This run uses the IHP SG13G2 PDK with a modified .lib file. The gates' delay, capacitance and power values were changed, so the results differ from those of the original IHP SG13G2. The other PDK files (.lef, .gds, wire RC) are unchanged.

==> src/rtl/request_button_conditioner.sv <==
// Per-button synchroniser, debouncer, press edge detector and request latch for the traffic FSM.
// Optional auto-expiry of unacknowledged requests is built only when REQUEST_TIMEOUT_EN is defined.
module request_button_conditioner #(
  parameter int unsigned NUM_BUTTONS     = 4,
  parameter int unsigned DEBOUNCE_CYCLES = 16,
  parameter int unsigned TIMEOUT_CYCLES  = 1024
) (
  input  logic                   clk,
  input  logic                   not_reset,
  input  logic [NUM_BUTTONS-1:0] not_button,
  input  logic [NUM_BUTTONS-1:0] service_ack,
  output logic [NUM_BUTTONS-1:0] button_level,
  output logic [NUM_BUTTONS-1:0] press_pulse,
  output logic [NUM_BUTTONS-1:0] request_pending,
  output logic [NUM_BUTTONS-1:0] request_expired
);

  localparam int unsigned   CW      = $clog2(DEBOUNCE_CYCLES + 1);
  localparam logic [CW-1:0] DB_LAST = CW'(DEBOUNCE_CYCLES - 1);

  if (DEBOUNCE_CYCLES < 1 || DEBOUNCE_CYCLES > 65535 ||
      TIMEOUT_CYCLES < 1 || TIMEOUT_CYCLES > (1 << 20)) begin : g_bad_param
    $error("request_button_conditioner: parameter out of legal range");
  end

  logic [NUM_BUTTONS-1:0] sync1, sync2, stable;
  logic [NUM_BUTTONS-1:0] accept, rise, expire, pending_next;
  logic [CW-1:0]          db_cnt [NUM_BUTTONS];

  // Buttons are active-low on the board; invert once at the first flop.
  always_ff @(posedge clk or negedge not_reset) begin
    if (!not_reset) begin
      sync1 <= '0;
      sync2 <= '0;
    end else begin
      sync1 <= ~not_button;
      sync2 <= sync1;
    end
  end

  always_comb begin
    accept = '0;
    for (int unsigned i = 0; i < NUM_BUTTONS; i++) begin
      accept[i] = (sync2[i] != stable[i]) && (db_cnt[i] == DB_LAST);
    end
    rise = accept & sync2;
  end

  always_ff @(posedge clk or negedge not_reset) begin
    if (!not_reset) begin
      stable <= '0;
      for (int unsigned i = 0; i < NUM_BUTTONS; i++) db_cnt[i] <= '0;
    end else begin
      for (int unsigned i = 0; i < NUM_BUTTONS; i++) begin
        if (sync2[i] == stable[i]) begin
          db_cnt[i] <= '0;
        end else if (accept[i]) begin
          stable[i] <= sync2[i];
          db_cnt[i] <= '0;
        end else begin
          db_cnt[i] <= db_cnt[i] + CW'(1);
        end
      end
    end
  end

  assign button_level = stable;

`ifdef REQUEST_TIMEOUT_EN
  localparam int unsigned   TW      = $clog2(TIMEOUT_CYCLES + 1);
  localparam logic [TW-1:0] TO_LAST = TW'(TIMEOUT_CYCLES - 1);

  logic [TW-1:0] wait_cnt [NUM_BUTTONS];

  // Ack and a fresh press both outrank expiry in the same cycle.
  always_comb begin
    expire = '0;
    for (int unsigned i = 0; i < NUM_BUTTONS; i++) begin
      expire[i] = request_pending[i] && !service_ack[i] && !rise[i] &&
                  (wait_cnt[i] == TO_LAST);
    end
  end

  always_ff @(posedge clk or negedge not_reset) begin
    if (!not_reset) begin
      request_expired <= '0;
      for (int unsigned i = 0; i < NUM_BUTTONS; i++) wait_cnt[i] <= '0;
    end else begin
      request_expired <= expire;
      for (int unsigned i = 0; i < NUM_BUTTONS; i++) begin
        if (rise[i] || service_ack[i] || !request_pending[i] || expire[i])
          wait_cnt[i] <= '0;
        else
          wait_cnt[i] <= wait_cnt[i] + TW'(1);
      end
    end
  end
`else
  assign expire          = '0;
  assign request_expired = '0;
`endif

  // A press in the same cycle as an ack leaves the request standing.
  assign pending_next = rise | (request_pending & ~service_ack & ~expire);

  always_ff @(posedge clk or negedge not_reset) begin
    if (!not_reset) begin
      press_pulse     <= '0;
      request_pending <= '0;
    end else begin
      press_pulse     <= rise;
      request_pending <= pending_next;
    end
  end

endmodule

==> config.mk <==
export PLATFORM = ihp-sg13g2
export DESIGN_NAME = request_button_conditioner
export DESIGN_NICKNAME = d
export VERILOG_FILES = /design/src/rtl/request_button_conditioner.sv
export SDC_FILE = /design/constraint.sdc
export NUM_CORES = 1
export LEC_CHECK = 0
export ABC_AREA = 1
export BUFFER_PORTS_ARGS = -buffer_cell sg13g2_buf_2
export CAP_MARGIN = 10
export CORE_MARGIN = 22
export CORE_UTILIZATION = 55
export DETAILED_ROUTE_END_ITERATION = 8
export LIB_FILES = /design/modified/sg13g2_stdcell_typ_1p20V_25C.lib
export PLACE_DENSITY = 0.77
export SYNTH_ARGS = -nofsm -noshare
export SYNTH_HDL_FRONTEND = slang
export SYNTH_SLANG_ARGS = --single-unit
export TNS_END_PERCENT = 5
==> constraint.sdc <==
create_clock -name clk -period 1.38 [get_ports clk]
set_clock_uncertainty 0.15 [all_clocks]
set_input_delay 0.138 -clock clk [delete_from_list [all_inputs] [get_ports clk]]
set_output_delay 0.138 -clock clk [all_outputs]
set_load 0.01 [all_outputs]
==> ihp-sg13g2_excerpts/config.mk <==
# From ihp-sg13g2/config.mk (excerpt)
# A value set with ?= is a default, which the design's own settings replace.
export DONT_USE_CELLS += \
sg13g2_lgcp_1 \
sg13g2_sighold \
sg13g2_slgcp_1 \
sg13g2_dfrbp_2
export MIN_ROUTING_LAYER    ?= Metal2
export MAX_ROUTING_LAYER    ?= Metal5
==> ihp-sg13g2_excerpts/tech.lef <==
# From ihp-sg13g2/lef/sg13g2_tech.lef (excerpt)
LAYER Metal1
  TYPE ROUTING ;
  DIRECTION HORIZONTAL ;
  PITCH 0.42 ;
  WIDTH 0.16 ;
END Metal1
LAYER Metal2
  TYPE ROUTING ;
  DIRECTION VERTICAL ;
  PITCH 0.48 ;
  WIDTH 0.20 ;
END Metal2
LAYER Metal3
  TYPE ROUTING ;
  DIRECTION HORIZONTAL ;
  PITCH 0.42 ;
  WIDTH 0.20 ;
END Metal3
LAYER Metal4
  TYPE ROUTING ;
  DIRECTION VERTICAL ;
  PITCH 0.48 ;
  WIDTH 0.20 ;
END Metal4
LAYER Metal5
  TYPE ROUTING ;
  DIRECTION HORIZONTAL ;
  PITCH 0.42 ;
  WIDTH 0.20 ;
END Metal5
# From ihp-sg13g2/lef/sg13g2_stdcell.lef (excerpt)
SITE CoreSite
  CLASS CORE ;
  SIZE 0.48 BY 3.78 ;
END CoreSite
==> ihp-sg13g2_excerpts/setRC.tcl <==
# From ihp-sg13g2/setRC.tcl (excerpt)
# kohm/um and pF/um, for estimates until the routed wires are extracted.
set_layer_rc -layer Metal2 -resistance 2.53519E-03 -capacitance 1.69121E-04
set_layer_rc -layer Metal3 -resistance 1.54329E-03 -capacitance 1.82832E-04
set_layer_rc -layer Metal4 -resistance 6.31424E-04 -capacitance 1.66454E-04
set_layer_rc -layer Metal5 -resistance 6.84051E-04 -capacitance 8.57431E-05
set_wire_rc -signal -resistance 2.07259E-03 -capacitance 1.73072E-04
set_wire_rc -clock -resistance 2.48603E-03 -capacitance 1.44812E-04
==> ihp-sg13g2_excerpts/modified/cells.lib <==
/* modified .lib (not the original values) */
/* An excerpt, not the whole library; the values are the modified ones that the flow read. It holds,
   for a selection of cell families, the type with the most total area after synthesis of the first
   run. It also covers part of the worst setup path after synthesis of the first run. Some of that
   path's arcs have their delay table, with only the index points near the path's slews and loads.
   Further tables are examples, with their first few index points only. Other cells, attributes and
   tables are omitted. */
/* /design/modified/sg13g2_stdcell_typ_1p20V_25C.lib (modified) */
library (sg13g2_stdcell_typ_1p20V_25C) {
  delay_model : table_lookup;
  capacitive_load_unit (1,pf);
  leakage_power_unit : "1pW";
  time_unit : "1ns";
  voltage_unit : "1V";
  nom_voltage : 1.2;
  power_lut_template (POWER_7x7ds1) {
    variable_1 : input_transition_time;
    variable_2 : total_output_net_capacitance;
  }
  lu_table_template (TIMING_DELAY_7x7ds1) {
    variable_1 : input_net_transition;
    variable_2 : total_output_net_capacitance;
  }
  power_lut_template (passive_POWER_7x1ds1) {
    variable_1 : input_transition_time;
  }
  cell (sg13g2_a21oi_1) {
    area : 9.072;
    cell_leakage_power : 78.9891;
    pin (Y) {
      direction : "output";
      function : "!((A1*A2)+B1)";
      max_capacitance : 0.3;
      timing () {
        related_pin : "A1";
        timing_sense : negative_unate;
        timing_type : combinational;
        cell_rise (TIMING_DELAY_7x7ds1) {
          index_1 ("0.0186, 0.0966, 0.174");
          index_2 ("0.001, 0.0234");
          values ( \
            "0.0680198, 0.259119", \
            "0.105339, 0.306185", \
            "0.125768, 0.345755" \
          );
        }
      }
    }
    pin (A1) {
      direction : "input";
      capacitance : 0.00325503;
    }
    pin (A2) {
      direction : "input";
      capacitance : 0.00329345;
    }
    pin (B1) {
      direction : "input";
      capacitance : 0.00310855;
    }
  }
  cell (sg13g2_buf_1) {
    area : 7.2576;
    cell_leakage_power : 72.8092;
    pin (X) {
      direction : "output";
      function : "A";
      max_capacitance : 0.3;
      timing () {
        related_pin : "A";
        timing_sense : positive_unate;
        timing_type : combinational;
        cell_rise (TIMING_DELAY_7x7ds1) {
          index_1 ("0.0186, 0.0966");
          index_2 ("0.001, 0.0234, 0.039");
          values ( \
            "0.0924437, 0.214486, 0.295537", \
            "0.154332, 0.277564, 0.358747" \
          );
        }
      }
    }
    pin (A) {
      direction : "input";
      capacitance : 0.00264817;
    }
  }
  cell (sg13g2_dfrbpq_1) {
    area : 48.9888;
    cell_leakage_power : 454.359;
    pin (Q) {
      direction : "output";
      function : "IQ";
      max_capacitance : 0.3;
      timing () {
        related_pin : "CLK";
        timing_sense : non_unate;
        timing_type : rising_edge;
        cell_rise (TIMING_DELAY_7x7ds1) {
          index_1 ("0.0186, 0.0966");
          index_2 ("0.001, 0.0234");
          values ( \
            "0.19539, 0.276945", \
            "0.242354, 0.324627" \
          );
        }
      }
    }
    pin (CLK) {
      direction : "input";
      capacitance : 0.00324053;
      internal_power () {
        rise_power (passive_POWER_7x1ds1) {
          index_1 ("0.0186, 0.0966");
          values ( \
            "0.0153551, 0.0148181" \
          );
        }
      }
    }
    pin (D) {
      direction : "input";
      capacitance : 0.00166096;
    }
    pin (RESET_B) {
      direction : "input";
      capacitance : 0.00595139;
    }
    ff (IQ,IQN) {
      clear : "RESET_B'";
      clocked_on : "CLK";
      next_state : "D";
    }
  }
  cell (sg13g2_inv_1) {
    area : 5.4432;
    cell_leakage_power : 42.2121;
    pin (Y) {
      direction : "output";
      function : "!(A)";
      max_capacitance : 0.3;
      internal_power () {
        related_pin : "A";
        rise_power (POWER_7x7ds1) {
          index_1 ("0.0186, 0.0966, 0.174");
          index_2 ("0.001, 0.0234, 0.039");
          values ( \
            "0.00220164, 0.00283117, 0.00282251", \
            "0.00220098, 0.00248073, 0.00259189", \
            "0.00246703, 0.00239997, 0.00246712" \
          );
        }
      }
    }
    pin (A) {
      direction : "input";
      capacitance : 0.00395708;
    }
  }
  cell (sg13g2_inv_2) {
    area : 7.2576;
    pin (Y) {
      direction : "output";
      function : "!(A)";
      max_capacitance : 0.6;
      timing () {
        related_pin : "A";
        timing_sense : negative_unate;
        timing_type : combinational;
        cell_rise (TIMING_DELAY_7x7ds1) {
          index_1 ("0.0186, 0.0966, 0.174, 0.3294, 0.6408");
          index_2 ("0.001, 0.0468");
          values ( \
            "0.031472, 0.148372", \
            "0.0592478, 0.22302", \
            "0.0727346, 0.281785", \
            "0.0888348, 0.373273", \
            "0.106943, 0.505222" \
          );
        }
      }
    }
    pin (A) {
      direction : "input";
      capacitance : 0.00783133;
    }
  }
  cell (sg13g2_nand2_1) {
    area : 7.2576;
    cell_leakage_power : 59.3093;
    pin (Y) {
      direction : "output";
      function : "!(A*B)";
      max_capacitance : 0.3;
      internal_power () {
        related_pin : "B";
        rise_power (POWER_7x7ds1) {
          index_1 ("0.0186, 0.0966, 0.174");
          index_2 ("0.001, 0.0234");
          values ( \
            "0.00276214, 0.00297105", \
            "0.00254612, 0.00277829", \
            "0.00271086, 0.00269097" \
          );
        }
      }
    }
    pin (A) {
      direction : "input";
      capacitance : 0.00360741;
    }
    pin (B) {
      direction : "input";
      capacitance : 0.00372265;
    }
  }
  cell (sg13g2_nand3b_1) {
    area : 12.7008;
    pin (Y) {
      direction : "output";
      function : "!(!A_N*B*C)";
      max_capacitance : 0.3;
      timing () {
        related_pin : "B";
        timing_sense : negative_unate;
        timing_type : combinational;
        cell_fall (TIMING_DELAY_7x7ds1) {
          index_1 ("0.0186, 0.0966, 0.174");
          index_2 ("0.001, 0.0234, 0.039");
          values ( \
            "0.0596054, 0.203965, 0.30289", \
            "0.0858896, 0.239495, 0.338911", \
            "0.103897, 0.272462, 0.37371" \
          );
        }
      }
    }
    pin (A_N) {
      direction : "input";
      capacitance : 0.0027782;
    }
    pin (B) {
      direction : "input";
      capacitance : 0.00371636;
    }
    pin (C) {
      direction : "input";
      capacitance : 0.0037373;
    }
  }
  cell (sg13g2_nand4_1) {
    area : 10.8864;
    pin (Y) {
      direction : "output";
      function : "!(A*B*C*D)";
      max_capacitance : 0.3;
      timing () {
        related_pin : "B";
        timing_sense : negative_unate;
        timing_type : combinational;
        cell_fall (TIMING_DELAY_7x7ds1) {
          index_1 ("0.0186, 0.0966, 0.174");
          index_2 ("0.001, 0.0234, 0.039");
          values ( \
            "0.0754966, 0.26415, 0.393824", \
            "0.102931, 0.298099, 0.428409", \
            "0.122468, 0.330291, 0.461559" \
          );
        }
      }
    }
    pin (A) {
      direction : "input";
      capacitance : 0.00358879;
    }
    pin (B) {
      direction : "input";
      capacitance : 0.00376292;
    }
    pin (C) {
      direction : "input";
      capacitance : 0.00378634;
    }
    pin (D) {
      direction : "input";
      capacitance : 0.00374917;
    }
  }
  cell (sg13g2_o21ai_1) {
    area : 9.072;
    cell_leakage_power : 103.845;
    pin (Y) {
      direction : "output";
      function : "!((A1+A2)*B1)";
      max_capacitance : 0.3;
      timing () {
        related_pin : "A1";
        timing_sense : negative_unate;
        timing_type : combinational;
        cell_rise (TIMING_DELAY_7x7ds1) {
          index_1 ("0.0186, 0.0966, 0.174");
          index_2 ("0.001, 0.0234");
          values ( \
            "0.0648363, 0.216918", \
            "0.0924879, 0.248351", \
            "0.110467, 0.275252" \
          );
        }
      }
    }
    pin (A1) {
      direction : "input";
      capacitance : 0.00428187;
    }
    pin (A2) {
      direction : "input";
      capacitance : 0.00424256;
    }
    pin (B1) {
      direction : "input";
      capacitance : 0.00407623;
    }
  }
  cell (sg13g2_tielo) {
    area : 7.2576;
    cell_leakage_power : 49.7493;
    pin (L_LO) {
      direction : "output";
      function : "0";
    }
  }
}
(results with the modified .lib)
==> After elaboration in Yosys (flattened, before gate mapping) <==
Index checks and enable logic that the tools add are counted.
{ "op_classes": {"addsub": 4, "eq_ne": 12, "muxes": 8, "bitwise": 9, "n_reduce_logical": 8} }
{ "op_table": {"columns": ["cell", "count"], "rows": [
  ["2-to-1 mux 5 bit", 8],
  ["adder 5 x 1 -> 5 bit, second input constant", 4],
  ["equality test 5 x 4 -> 1 bit, second input constant", 4],
  ["AND 4 bit", 2],
  ["NOT 4 bit", 2],
  ["AND reduction 2 bit", 4],
  ["equality test 1 bit", 4],
  ["logical AND 1 bit", 4],
  ["!= test 1 bit", 4],
  ["NOT 1 bit", 4],
  ["bitwise OR 4 bit", 1]
]} }
{ "totals": {"ff_bits": 40, "word_cells": 53} }

==> Depth between registers and ports, before layout <==
Gate-level depths: netlist of the first run.
{ "logic_depth": {"depth_word": 4, "depth_mapped": 6, "depth_no_buf": 6} }

==> Least setup slack after synthesis of the first run <==
OpenSTA, ideal clock, no wires.
{ "synth_timing": {"kind": "register -> register", "start": "register db_cnt[15] in the netlist's numbering", "end": "register press_pulse[0]", "setup_ns": 0.161, "arrival_time_ns": 0.843, "t_required_ns": 1.069, "setup_slack_ns": 0.226, "path_stages_with_launch": 5, "cell_sequence": "dfrbpq_1 nand4_1 inv_2 nand3b_1 inv_2"} }
{ "synth_via": {"elab_chain_cells": 3} }
{ "synth_rtl": {"columns": ["item", "line", "rtl"], "rows": [
  ["start: declaration", "28", "logic [CW-1:0] db_cnt [NUM_BUTTONS];"],
  ["start signal: indexed assignment", "61", "db_cnt[i] <= db_cnt[i] + CW'(1);"],
  ["equality test 5 x 4 -> 1 bit", "44", "accept[i] = (sync2[i] != stable[i]) && (db_cnt[i] == DB_LAST);"],
  ["logical AND 1 bit", "44", null],
  ["AND 4 bit", "46", "rise = accept & sync2;"],
  ["net rise[0]", "27", "logic [NUM_BUTTONS-1:0] accept, rise, expire, pending_next;"],
  ["end signal: assignment", "111", "press_pulse <= rise;"],
  ["end: declaration", "13", "output logic [NUM_BUTTONS-1:0] press_pulse,"]
]} }
The timed path passes the listed nets, and every way through them passes these cells.
A chain may end at the register's enable or synchronous reset.

==> Worst setup path after layout of the first run <==
{ "layout_timing": {"start": "register db_cnt[6] in the netlist's numbering", "end": "register press_pulse[2]"} }
The elaborated chain is that of the path after synthesis.

==> Use of the excerpt's cells after synthesis of the first run <==
{ "synth_cells_by_type": {"columns": ["cell_type", "count", "area_um2"], "rows": [
  ["dfrbpq_1", 40, 1959.6],
  ["inv_1", 40, 217.7],
  ["nand2_1", 28, 203.2],
  ["inv_2", 8, 58.1],
  ["nand3b_1", 4, 50.8],
  ["nand4_1", 4, 43.5],
  ["a21oi_1", 4, 36.3],
  ["o21ai_1", 4, 36.3],
  ["buf_1", 4, 29.0],
  ["tielo", 1, 7.3],
  ["other types (2)", 36, 326.6],
  ["total", 173, 2968.4]
]} }

==> Cell delays on the worst setup path before layout of the first run <==
OpenSTA, ideal clock, no wires.
{ "synth_launch": {"kind": "register -> register", "launch_clock_arrival_ns": 0.0000} }
{ "synth_arcs": {"columns": ["cell_type", "pins", "edges", "input_slew_ns", "load_cap_pF", "cell_delay_ns"], "rows": [
  ["dfrbpq_1", "CLK->Q", "rise->rise", 0.0000, 0.0157, 0.2375],
  ["nand4_1", "B->Y", "rise->fall", 0.0918, 0.0191, 0.2588],
  ["inv_2", "A->Y", "fall->rise", 0.2560, 0.0038, 0.0967],
  ["nand3b_1", "B->Y", "rise->fall", 0.0883, 0.0148, 0.1772],
  ["inv_2", "A->Y", "fall->rise", 0.1589, 0.0016, 0.0730]
]} }
{ "synth_capture": {"arrival_time_ns": 0.8431, "t_required_ns": 1.0688, "setup_slack_ns": 0.2257} }

(results with the modified .lib)
==> reports/results.txt, run 1 <==
N_diodes -> 0
Avg WL per Cell -> 20.8 um
Post-DP HPWL -> 3540 um
Worst Hold Class -> reg2reg
Ys Warns -> 1
Vias in the first global route -> 1,197
Register area -> 1960 um^2
Global routing usage on Metal3 -> 0.0705
Peak fanout along the critical path -> 4
Ports -> 26
TritonCTS clock tree -> built
CP Launch Type -> flop
Total track usage -> 0.0493
Crit path time final -> 1.33 ns
Largest net degree at the start of global routing -> 9
Grt total ovfl -> 0
DR WL Metal3 -> 1750 um
Die ar. -> 13,800 um^2
Cells after Synth -> 173
P_leak -> 109 nW
Final count of negative-setup-slack endpoints -> 0
F_max -> 751 MHz
Reg power frac -> 0.748
Gr busiest metal -> Metal2
Final Slew Violations -> 0
Critical Setup Path Class -> reg2reg
WL Metal2 -> 2760 um
Clock Latency Late Sink -> 0.46 ns
Setup TNS -> 0 ns
Mapped cell area -> 2970 um^2
Internal power -> 2.62 mW
Commonest cells after routing, fill and taps aside -> inv_1, dfrbpq_1, nand2_1, buf_2, nand3_1
Sequential area share after synthesis -> 0.660
Fraction of layout cells with a size suffix above 1 -> 0.205
Drt first pass iters -> 4
Max Cap Viol -> 0
Std-Cell Rows -> 19
Area occupied by multi-input gates -> 697 um^2
WP data required -> 1.55 ns
Clk buf depth -> 2
Max-fanout violation count -> 0
Final #Nets -> 232
Die height -> 117 um
Actual slew at the worst max-slew pin -> 0.408 ns
Antenna Nets Post-Route -> 0
Tcrit/Tclk final -> 0.965
Via/cell ratio -> 5.32
WP data arrival -> 1.50 ns
Status -> finished clean
Worst setup EP type -> flop
Relative slew slack -> 0.837
NetSw -> 0.336 mW
CP delay by family, top -> simple AND/OR/NAND/NOR gates
Area Growth Syn to Fin -> 19.1%
Library cells used by synthesis -> 12
Clock transition at path regs -> 0.08 ns
Final-layout fill cell count -> 244
GR Util Metal2 -> 0.135
Worst vdd ir -> 0.00598 V
Vias -> 1,171
Worst path most repeated cell -> inv_2
First-pass GRT wire length -> 7390 um
Tapcell count -> 0
Logic pwr share -> 0.042
TritonCTS Buffers -> 9
Hold Worst Slack -> 0.112 ns
Sw frac -> 0.114
Number of H-tree levels -> 3
Core area -> 5240 um^2
Die W -> 117 um
Tot Pwr -> 2.96 mW
Gpl congestion -> 0.540
Number of synthesized register bits -> 40
Initial Utilization -> 0.566
Clock share of power -> 0.210
Port Buffer Count -> 21
Initial drt markers -> 16
DR DRC count -> 0
Post-Route WL -> 4570 um
Final hold viol count -> 0
GR Util Metal4 -> 0
CP max stage delay -> 0.31 ns
Initial antenna violation count -> 0
CP cell instances -> nand4_1, inv_2, nand3b_1, inv_2
Clock sink count -> 40
DR WL Metal4 -> 57 um
Slowest-stage cell, CP -> nand4_1
Power per Cell Area -> 836 nW/um^2
Syn avg cell area -> 17.2 um^2
Root buffer cell -> buf_4
Crit path buffers/inverters -> 2
## flip-flops by register name, summed over array words and instances (netlist names)
register / flops
button_level: 4
db_cnt: 20
press_pulse: 4
request_pending: 4
sync1: 4
sync2: 4
## area by class of cell
type / count / area share
clock buffers: 9 / 0.0369
repair buffers: 39 / 0.124
inverters: 48 / 0.0790
flip-flops and latches: 40 / 0.555
multi-input cells: 80 / 0.197
tie cells: 4 / 0.00821
## Yosys cell counts
library cell / n / area (um^2)
tielo: 1 / 7.26
nand4_1: 4 / 43.5
nand3_1: 20 / 181
dfrbpq_1: 40 / 1960
buf_1: 4 / 29.0
nand2_1: 28 / 203
inv_1: 40 / 218
inv_2: 8 / 58.1
nand3b_1: 4 / 50.8
a21oi_1: 4 / 36.3
nand2b_1: 16 / 145
o21ai_1: 4 / 36.3
## cells by family (layout without fill, tap and decap cells)
group / Yosys count / count (layout) / synth area share
AO/OA/AOI/OAI: 8 / 8 / 0.0244
buffers and inverters: 52 / 96 / 0.103
flip-flops: 40 / 40 / 0.660
other: 1 / 4 / 0.00244
AND/OR/NAND/NOR: 72 / 72 / 0.210
## through the flow
step	instances	setup WS, ns	area, um^2	utilization
floorplan	176	0.226	2990	-
global placement	200	0.133	3240	0.618
detailed placement	200	0.0763	3240	0.618
CTS	218	0.0310	3510	0.671
global route	220	-0.00240	3540	0.675
finish	220	0.0482	3540	0.675
## timing repair
item                                    CTS  global route
endpoints found under the hold margin     9             0
hold buffers                              9             0
gates resized for setup                   0             4
endpoints found under the setup margin    0            10
setup buffers                             0             2
## routing by layer
layer / vias up / share of wire
Metal5: - / 0
Metal4: 0 / 0.012
Metal3: 14 / 0.38
Metal2: 518 / 0.60
Metal1: 639 / -
## path summary, 6_finish.rpt
| kind | startpoint | slack [ns] | endpoint | cells past startpoint |
|---|---|---|---|---|
| max | db_cnt[6]$_DFF_PN0_ | 0.05 | press_pulse[2]$_DFF_PN0_ | 4 |
| min | sync1[0]$_DFF_PN0_ | 0.11 | sync2[0]$_DFF_PN0_ | 0 |
| max reg2reg | db_cnt[6]$_DFF_PN0_ | 0.05 | press_pulse[2]$_DFF_PN0_ | 4 |
| min reg2reg | sync1[0]$_DFF_PN0_ | 0.11 | sync2[0]$_DFF_PN0_ | 0 |
| max in group asynchronous | not_reset | 0.37 | db_cnt[10]$_DFF_PN0_ | 2 |
| min in group asynchronous | not_reset | 0.12 | sync1[1]$_DFF_PN0_ | 2 |
## power groups by stage
stage	clock network (mW)	registers, mW	logic (mW)
floorplan	0	2.26	0.0519
global placement	0	2.26	0.0933
detailed placement	0	2.26	0.0986
CTS	0.633	2.21	0.122
global route	0.673	2.21	0.133
finish	0.621	2.21	0.123
Note: power is estimated with default switching activity, not from simulation.
==> inputs of run 2 (changes only) <==
ABC_AREA = unset   (was 1)
CORE_UTILIZATION = 54   (was 55)
(results with the modified .lib)
==> run 2 against run 1 <==
  * Synthesized cell count decreased by 28%
  * Largest cell class unchanged
  * Hold slack better by 0.0027 ns
  * Maximum frequency decreased by 3.4%
  * Highest routed layer unchanged
  * Critical path depth fell by 1
  * Critical endpoint is now button_level[2]$_DFFE_PN0P_
  * Largest power group unchanged
  * Register-to-register slack got worse by 0.05 ns
  * Critical path type unchanged
  * Global-route usage decreased by 0.29 points
  * Routed wire length is 4.6% lower
==> reports/results.txt, run 2 <==
Worst R2R Path Depth -> 3 (-1)
Crit path time final -> 1.38 ns (+0.0466 ns)
Cells after Synth -> 125 (-28%)
Largest Register -> db_cnt
Initial Utilization -> 0.578 (+0.0113)
Dominant synthesized flop cell -> dfrbpq_1
Final critical-path setup slack -> 0.00157 ns (-0.0466 ns)
DR DRC count -> 0 (unchanged)
Clock sink count -> 40 (unchanged)
Hold Worst Slack -> 0.114 ns (+0.00266 ns)
Synth area leader -> dfrbpq_1
Reg power frac -> 0.747 (about the same)
Die ar. -> 13,500 um^2 (-1.8%)
Cells on Worst Hold Path -> 0 (unchanged)
Commonest cells after routing, fill and taps aside -> dfrbpq_1, nor2_1, buf_2, dlygate4sd3_1
F_max -> 725 MHz (-3.4%)
Logic pwr share -> 0.045 (+0.003)
CP Launch Type -> flop
Most common cell in the netlist -> dfrbpq_1
Vias in the first global route -> 1,065 (-11%)
Drt first pass iters -> 4 (unchanged)
Final Slew Violations -> 0 (unchanged)
First-pass GRT wire length -> 6740 um (-8.8%)
Largest net degree at the start of global routing -> 9 (unchanged)
Worst Setup SP -> db_cnt[5]$_DFF_PN0_
WP data required -> 1.57 ns (+0.02 ns)
Final-layout fill cell count -> 198 (-19%)
Avg WL per Cell -> 24.4 um (+17%)
Library cells used by synthesis -> 15 (+3)
Grt total ovfl -> 0 (unchanged)
Internal power -> 2.65 mW (+1.0%)
Std-Cell Rows -> 18 (-1)
Number of H-tree levels -> 3 (unchanged)
CP cell instances -> nand4_1, nor2_1, mux2_1
Total track usage -> 0.0464 (-0.00292)
Antenna Nets Post-Route -> 0 (unchanged)
Number of synthesized register bits -> 40 (unchanged)
Final count of negative-setup-slack endpoints -> 0 (unchanged)
Mapped cell area -> 2830 um^2 (-4.6%)
Critical Setup Path Class -> reg2reg
WP data arrival -> 1.57 ns (+0.07 ns)
CP max stage delay -> 0.35 ns (+0.04 ns)
Worst flop-to-flop path endpoint -> button_level[2]$_DFFE_PN0P_
Slowest-stage cell, CP -> dfrbpq_1
Hold Path End -> sync2[3]$_DFF_PN0_
Final #Nets -> 191 (-18%)
TritonCTS clock tree -> built
Sw frac -> 0.116 (+0.00208)
Actual slew at the worst max-slew pin -> 0.458 ns (+0.0497 ns)
Ys Warns -> 1 (unchanged)
Ports -> 26 (unchanged)
Area Growth Syn to Fin -> 26.2%
R2R Setup Slk -> 0.002 ns (-0.05 ns)
Max FFs per register -> 20 (unchanged)
Max Cap Viol -> 0 (unchanged)
Post-Route WL -> 4360 um (-4.6%)
Peak fanout along the critical path -> 5 (+1)
Relative slew slack -> 0.818 (-0.0198)
Sequential area share after synthesis -> 0.692 (+0.0322)
Clock share of power -> 0.208 (-0.002)
Setup TNS -> 0 ns (unchanged)
P_leak -> 91.4 nW (-16%)
Root buffer cell -> buf_4
Tapcell count -> 0 (unchanged)
NetSw -> 0.346 mW (+3.1%)
Port Buffer Count -> 21 (unchanged)
Area occupied by multi-input gates -> 791 um^2 (+14%)
RSZ-0062 raised after global routing -> yes
Die height -> 116 um (-0.91%)
RR Startpoint -> db_cnt[5]$_DFF_PN0_
Final hold viol count -> 0 (unchanged)
Clk buf depth -> 2 (unchanged)
Leading post-synthesis cells by cell area -> dfrbpq_1, nor2_1, xnor2_1
Register area -> 1980 um^2 (+0.65%)
Gpl congestion -> 0.522 (-3.5%)
Fraction of layout cells with a size suffix above 1 -> 0.279 (+0.0748)
Initial drt markers -> 37 (+21)
Post-DP HPWL -> 3000 um (-15%)
Core area -> 4900 um^2 (-6.5%)
Die W -> 116 um (-0.91%)
Vias -> 1,008 (-14%)
Yosys top cell area share -> 0.692 (+0.0322)
Max-fanout violation count -> 0 (unchanged)
Clock transition at path regs -> 0.09 ns (about the same)
TritonCTS Buffers -> 9 (unchanged)
Power per Cell Area -> 838 nW/um^2 (+0.26%)
N_diodes -> 0 (unchanged)
Initial antenna violation count -> 0 (unchanged)
Worst setup EP type -> flop
Via/cell ratio -> 5.63 (+5.8%)
Post-layout util -> 0.729 (+0.0540)
Status -> finished clean
Worst vdd ir -> 0.00428 V (-28%)
Clock Latency Late Sink -> 0.47 ns (about the same)
Syn avg cell area -> 22.6 um^2 (+32%)
Tcrit/Tclk final -> 0.999 (+0.0338)
Most common cell after layout, fill and taps aside -> dfrbpq_1
Post-synth top cells -> dfrbpq_1, nor2_1
Hold Startpoint -> sync1[3]$_DFF_PN0_
Worst Hold Class -> reg2reg
Dpl ws -> 0.0167 ns (-0.0596 ns)
==> run 2: changes by cell type in the layout (fill, tap and decap cells not counted), sizes merged, moves of 5 or more <==
cell	before	now
buf	39	44
inv	48	8
nand2	28	4
nand2b	16	8
nand3	20	4
nor2	0	20
xnor2	0	8
xor2	0	8
==> run 2: worst max-delay path, delay by kind of cell (launching register included) <==
| kind | cells | cell delay (ns) |
|---|---|---|
| and+or+nand+nor | 2 | 0.55 |
| DFF | 1 | 0.35 |
| muxes | 1 | 0.20 |
==> run 2: kinds of logic (layout without fill, tap and decap cells) <==
logic type,count (synthesis),after routing,synth area share
and+or+nand+nor,52,52,0.172
DFF,40,40,0.692
xor gates and xnor gates,16,16,0.0821
buffers and inverters,12,63,0.0256
muxes,4,4,0.0256
other,1,4,0.00256
==> run 2: worst max-delay path by stage <==
stage,cells past startpoint,endpoint,slack [ns]
6_report,3,button_level[2]$_DFFE_PN0P_,0.002
3_5_place_dp,3,db_cnt[4]$_DFF_PN0_,0.02
2_1_floorplan,3,db_cnt[14]$_DFF_PN0_,0.14
4_1_cts,3,db_cnt[14]$_DFF_PN0_,-0.003
5_1_grt,2,button_level[0],-0.07
3_3_place_gp,3,db_cnt[14]$_DFF_PN0_,0.09
==> run 2: final cells by class <==
type                       instances  share of cell area
inverter                           8              0.0122
clock buffer                       9              0.0366
tie                                4             0.00813
multi-input combinational         72               0.222
timing repair buffer              46               0.168
sequential                        40               0.553
==> run 2: power groups by stage <==
| stage | clock network [mW] | registers (mW) | logic [mW] |
|---|---|---|---|
| 6_report | 0.624 | 2.23 | 0.134 |
| 5_1_grt | 0.684 | 2.23 | 0.143 |
| 4_1_cts | 0.636 | 2.23 | 0.125 |
| 3_5_place_dp | 0 | 2.28 | 0.102 |
| 3_3_place_gp | 0 | 2.27 | 0.0969 |
| 2_1_floorplan | 0 | 2.27 | 0.0486 |
==> run 2: metrics by stage <==
stage | power (mW) | area, um^2 | instances
2_1_floorplan | 2.32 | 2850 | 128
3_3_place_gp | 2.37 | 3150 | 155
3_5_place_dp | 2.38 | 3150 | 155
4_1_cts | 2.99 | 3510 | 174
5_1_grt | 3.06 | 3570 | 179
6_report | 2.99 | 3570 | 179
==> run 2: per-layer routing <==
metal | vias up | routed length [um] | GRT usage
Metal4 | 0 | 57 | 0
Metal2 | 457 | 2410 | 0.118
Metal1 | 537 | - | -
Metal5 | - | 0 | 0
Metal3 | 14 | 1890 | 0.0731
==> run 2: repair_timing <==
item                                   in CTS  in global routing
setup endpoints to repair                   4                 17
hold buffers                                9                  2
endpoints found under the hold margin      10                  3
setup buffers                               1                  3
resized for setup                          10                  6
pin swaps                                   0                  5
cloned                                      0                  0
==> inputs of run 3 (changes only) <==
clock period = 1.3 ns   (was 1.38 ns; I/O delays follow)
(results with the modified .lib)
==> run 3 against run 2 <==
  * The flow now finishes with violations (setup timing)
  * Highest routed layer unchanged
  * First-iteration DRC count grew 8.1%
  * Final cell count grew 2.2%
  * Final area grew 0.76%
==> reports/results.txt, run 3 (same netlist as run 2, synthesis figures left out) <==
Status -> finished, violations left
Failing checks -> setup timing
Die height -> 116 um (unchanged)
WP data arrival -> 1.48 ns (-0.09 ns)
Crit path time final -> 1.30 ns (-0.0764 ns)
RSZ-0062 raised after global routing -> yes
Placed Cells -> 158 (+1.9%)
Max-fanout violation count -> 0 (unchanged)
Fraction of layout cells with a size suffix above 1 -> 0.322 (+0.0431)
Worst R2R Path Depth -> 3 (unchanged)
Ports -> 26 (unchanged)
TritonCTS clock tree -> built
Total track usage -> 0.0449 (-0.00157)
DR DRC count -> 0 (unchanged)
Crit path buffers/inverters -> 0 (unchanged)
Port Buffer Count -> 21 (unchanged)
Power per Cell Area -> 887 nW/um^2 (+5.8%)
Initial drt markers -> 40 (+8.1%)
Tapcell count -> 0 (unchanged)
Final Slew Violations -> 0 (unchanged)
Hold Worst Slack -> 0.111 ns (-0.00342 ns)
Gpl congestion -> 0.520 (-0.29%)
Root buffer cell -> buf_4
N_diodes -> 0 (unchanged)
Largest Register -> db_cnt
Drt first pass iters -> 4 (unchanged)
R2R Setup Slk -> -0.002 ns (about the same)
Final critical-path setup slack -> -0.00199 ns (-0.00356 ns)
Vias -> 975 (-3.3%)
Critical Setup Path Class -> reg2reg
Initial Utilization -> 0.578 (unchanged)
Post-Route WL -> 4170 um (-4.3%)
Non-filler cells, final -> 183 (+2.2%)
Placed cell area -> 3180 um^2 (+0.92%)
Post-DP HPWL -> 3030 um (+1.2%)
Grt total ovfl -> 0 (unchanged)
Final-layout fill cell count -> 204 (+3.0%)
Number of H-tree levels -> 3 (unchanged)
Worst flop-to-flop path endpoint -> request_pending[3]$_DFF_PN0_
CP max stage delay -> 0.36 ns (about the same)
RR Startpoint -> db_cnt[0]$_DFF_PN0_
WP data required -> 1.48 ns (-0.09 ns)
Hold Startpoint -> sync1[3]$_DFF_PN0_
Std-Cell Rows -> 18 (unchanged)
P_leak -> 88.0 nW (-3.7%)
Via/cell ratio -> 5.33 (-5.4%)
Avg WL per Cell -> 22.8 um (-6.4%)
Worst Hold Class -> reg2reg
Final #Nets -> 195 (+2.1%)
Vias in the first global route -> 1,069 (+0.38%)
Finished Cell Area -> 3600 um^2 (+0.76%)
Die ar. -> 13,500 um^2 (unchanged)
Dpl ws -> -0.352 ns (-0.369 ns)
Area Growth Syn to Fin -> 27.1%
Max Cap Viol -> 0 (unchanged)
F_max -> 768 MHz (+5.9%)
Actual slew at the worst max-slew pin -> 0.482 ns (+0.0242 ns)
Cells on Worst Hold Path -> 0 (unchanged)
Critical Path Stages -> 3 (unchanged)
Most common cell after layout, fill and taps aside -> dfrbpq_1
CP cell instances -> nand4_1, nor4_2, nand2b_1
Register area -> 1990 um^2 (+0.55%)
Antenna Nets Post-Route -> 0 (unchanged)
Worst vdd ir -> 0.00418 V (-2.4%)
TritonCTS Buffers -> 9 (unchanged)
Final count of negative-setup-slack endpoints -> 1 (+1)
CP delay by family, top -> simple AND/OR/NAND/NOR gates
Tot Pwr -> 3.19 mW (+6.6%)
Clk buf depth -> 2 (unchanged)
Clock Latency Late Sink -> 0.47 ns (about the same)
Die W -> 116 um (unchanged)
Max FFs per register -> 20 (unchanged)
Hold Path End -> sync2[3]$_DFF_PN0_
Largest net degree at the start of global routing -> 9 (unchanged)
Setup TNS -> -0.00199 ns (-0.00199 ns)
Clock transition at path regs -> 0.08 ns (about the same)
Relative slew slack -> 0.808 (-0.00964)
Initial antenna violation count -> 0 (unchanged)
Area occupied by multi-input gates -> 791 um^2 (unchanged)
Tcrit/Tclk final -> 1.00 (+0.00267)
Clock sink count -> 40 (unchanged)
Core area -> 4900 um^2 (unchanged)
First-pass GRT wire length -> 6560 um (-2.7%)
Final hold viol count -> 0 (unchanged)
CP Launch Type -> flop
Peak fanout along the critical path -> 4 (-1)
Post-layout util -> 0.734 (+0.00555)
Slowest-stage cell, CP -> nor4_2
Commonest cells after routing, fill and taps aside -> dfrbpq_1, buf_2, nor2_1, dfrbpq_2
Worst setup EP type -> flop
## run 3: worst max-delay path by stage
stage,start,endpoint
final,db_cnt[0]$_DFF_PN0_,request_pending[3]$_DFF_PN0_
after global routing,db_cnt[0]$_DFF_PN0_,request_pending[3]$_DFF_PN0_
after CTS,db_cnt[0]$_DFF_PN0_,db_cnt[4]$_DFF_PN0_
after detailed placement,not_reset,db_cnt[19]$_DFF_PN0_
after global placement,db_cnt[5]$_DFF_PN0_,button_level[2]$_DFFE_PN0P_
after floorplan,button_level[1]$_DFFE_PN0P_,db_cnt[14]$_DFF_PN0_
## run 3: power by group
part / total (mW) / switching, mW / internal [mW]
Combinational: 0.158 / 0.0605 / 0.0979
Clock: 0.662 / 0.281 / 0.381
Sequential: 2.37 / 0.0257 / 2.35
## run 3: final cells by class
class / instances / share of cell area
clock buffer: 9 / 0.0363
tie: 4 / 0.00807
timing repair buffer: 50 / 0.171
multi-input combinational: 72 / 0.220
sequential: 40 / 0.552
inverter: 8 / 0.0121
## run 3: per-layer routing
layer	GRT usage	wire length, um	vias to the layer above
Metal5	0	0	-
Metal4	0	58	0
Metal3	0.0721	1880	10
Metal2	0.112	2230	424
Metal1	-	-	541
## run 3: repair_timing
item	CTS	global route
hold buffers	10	0
setup buffers	0	6
pin swaps	4	4
cloned	0	0
hold endpoints to repair	10	0
endpoints found under the setup margin	12	26
resized for setup	6	17
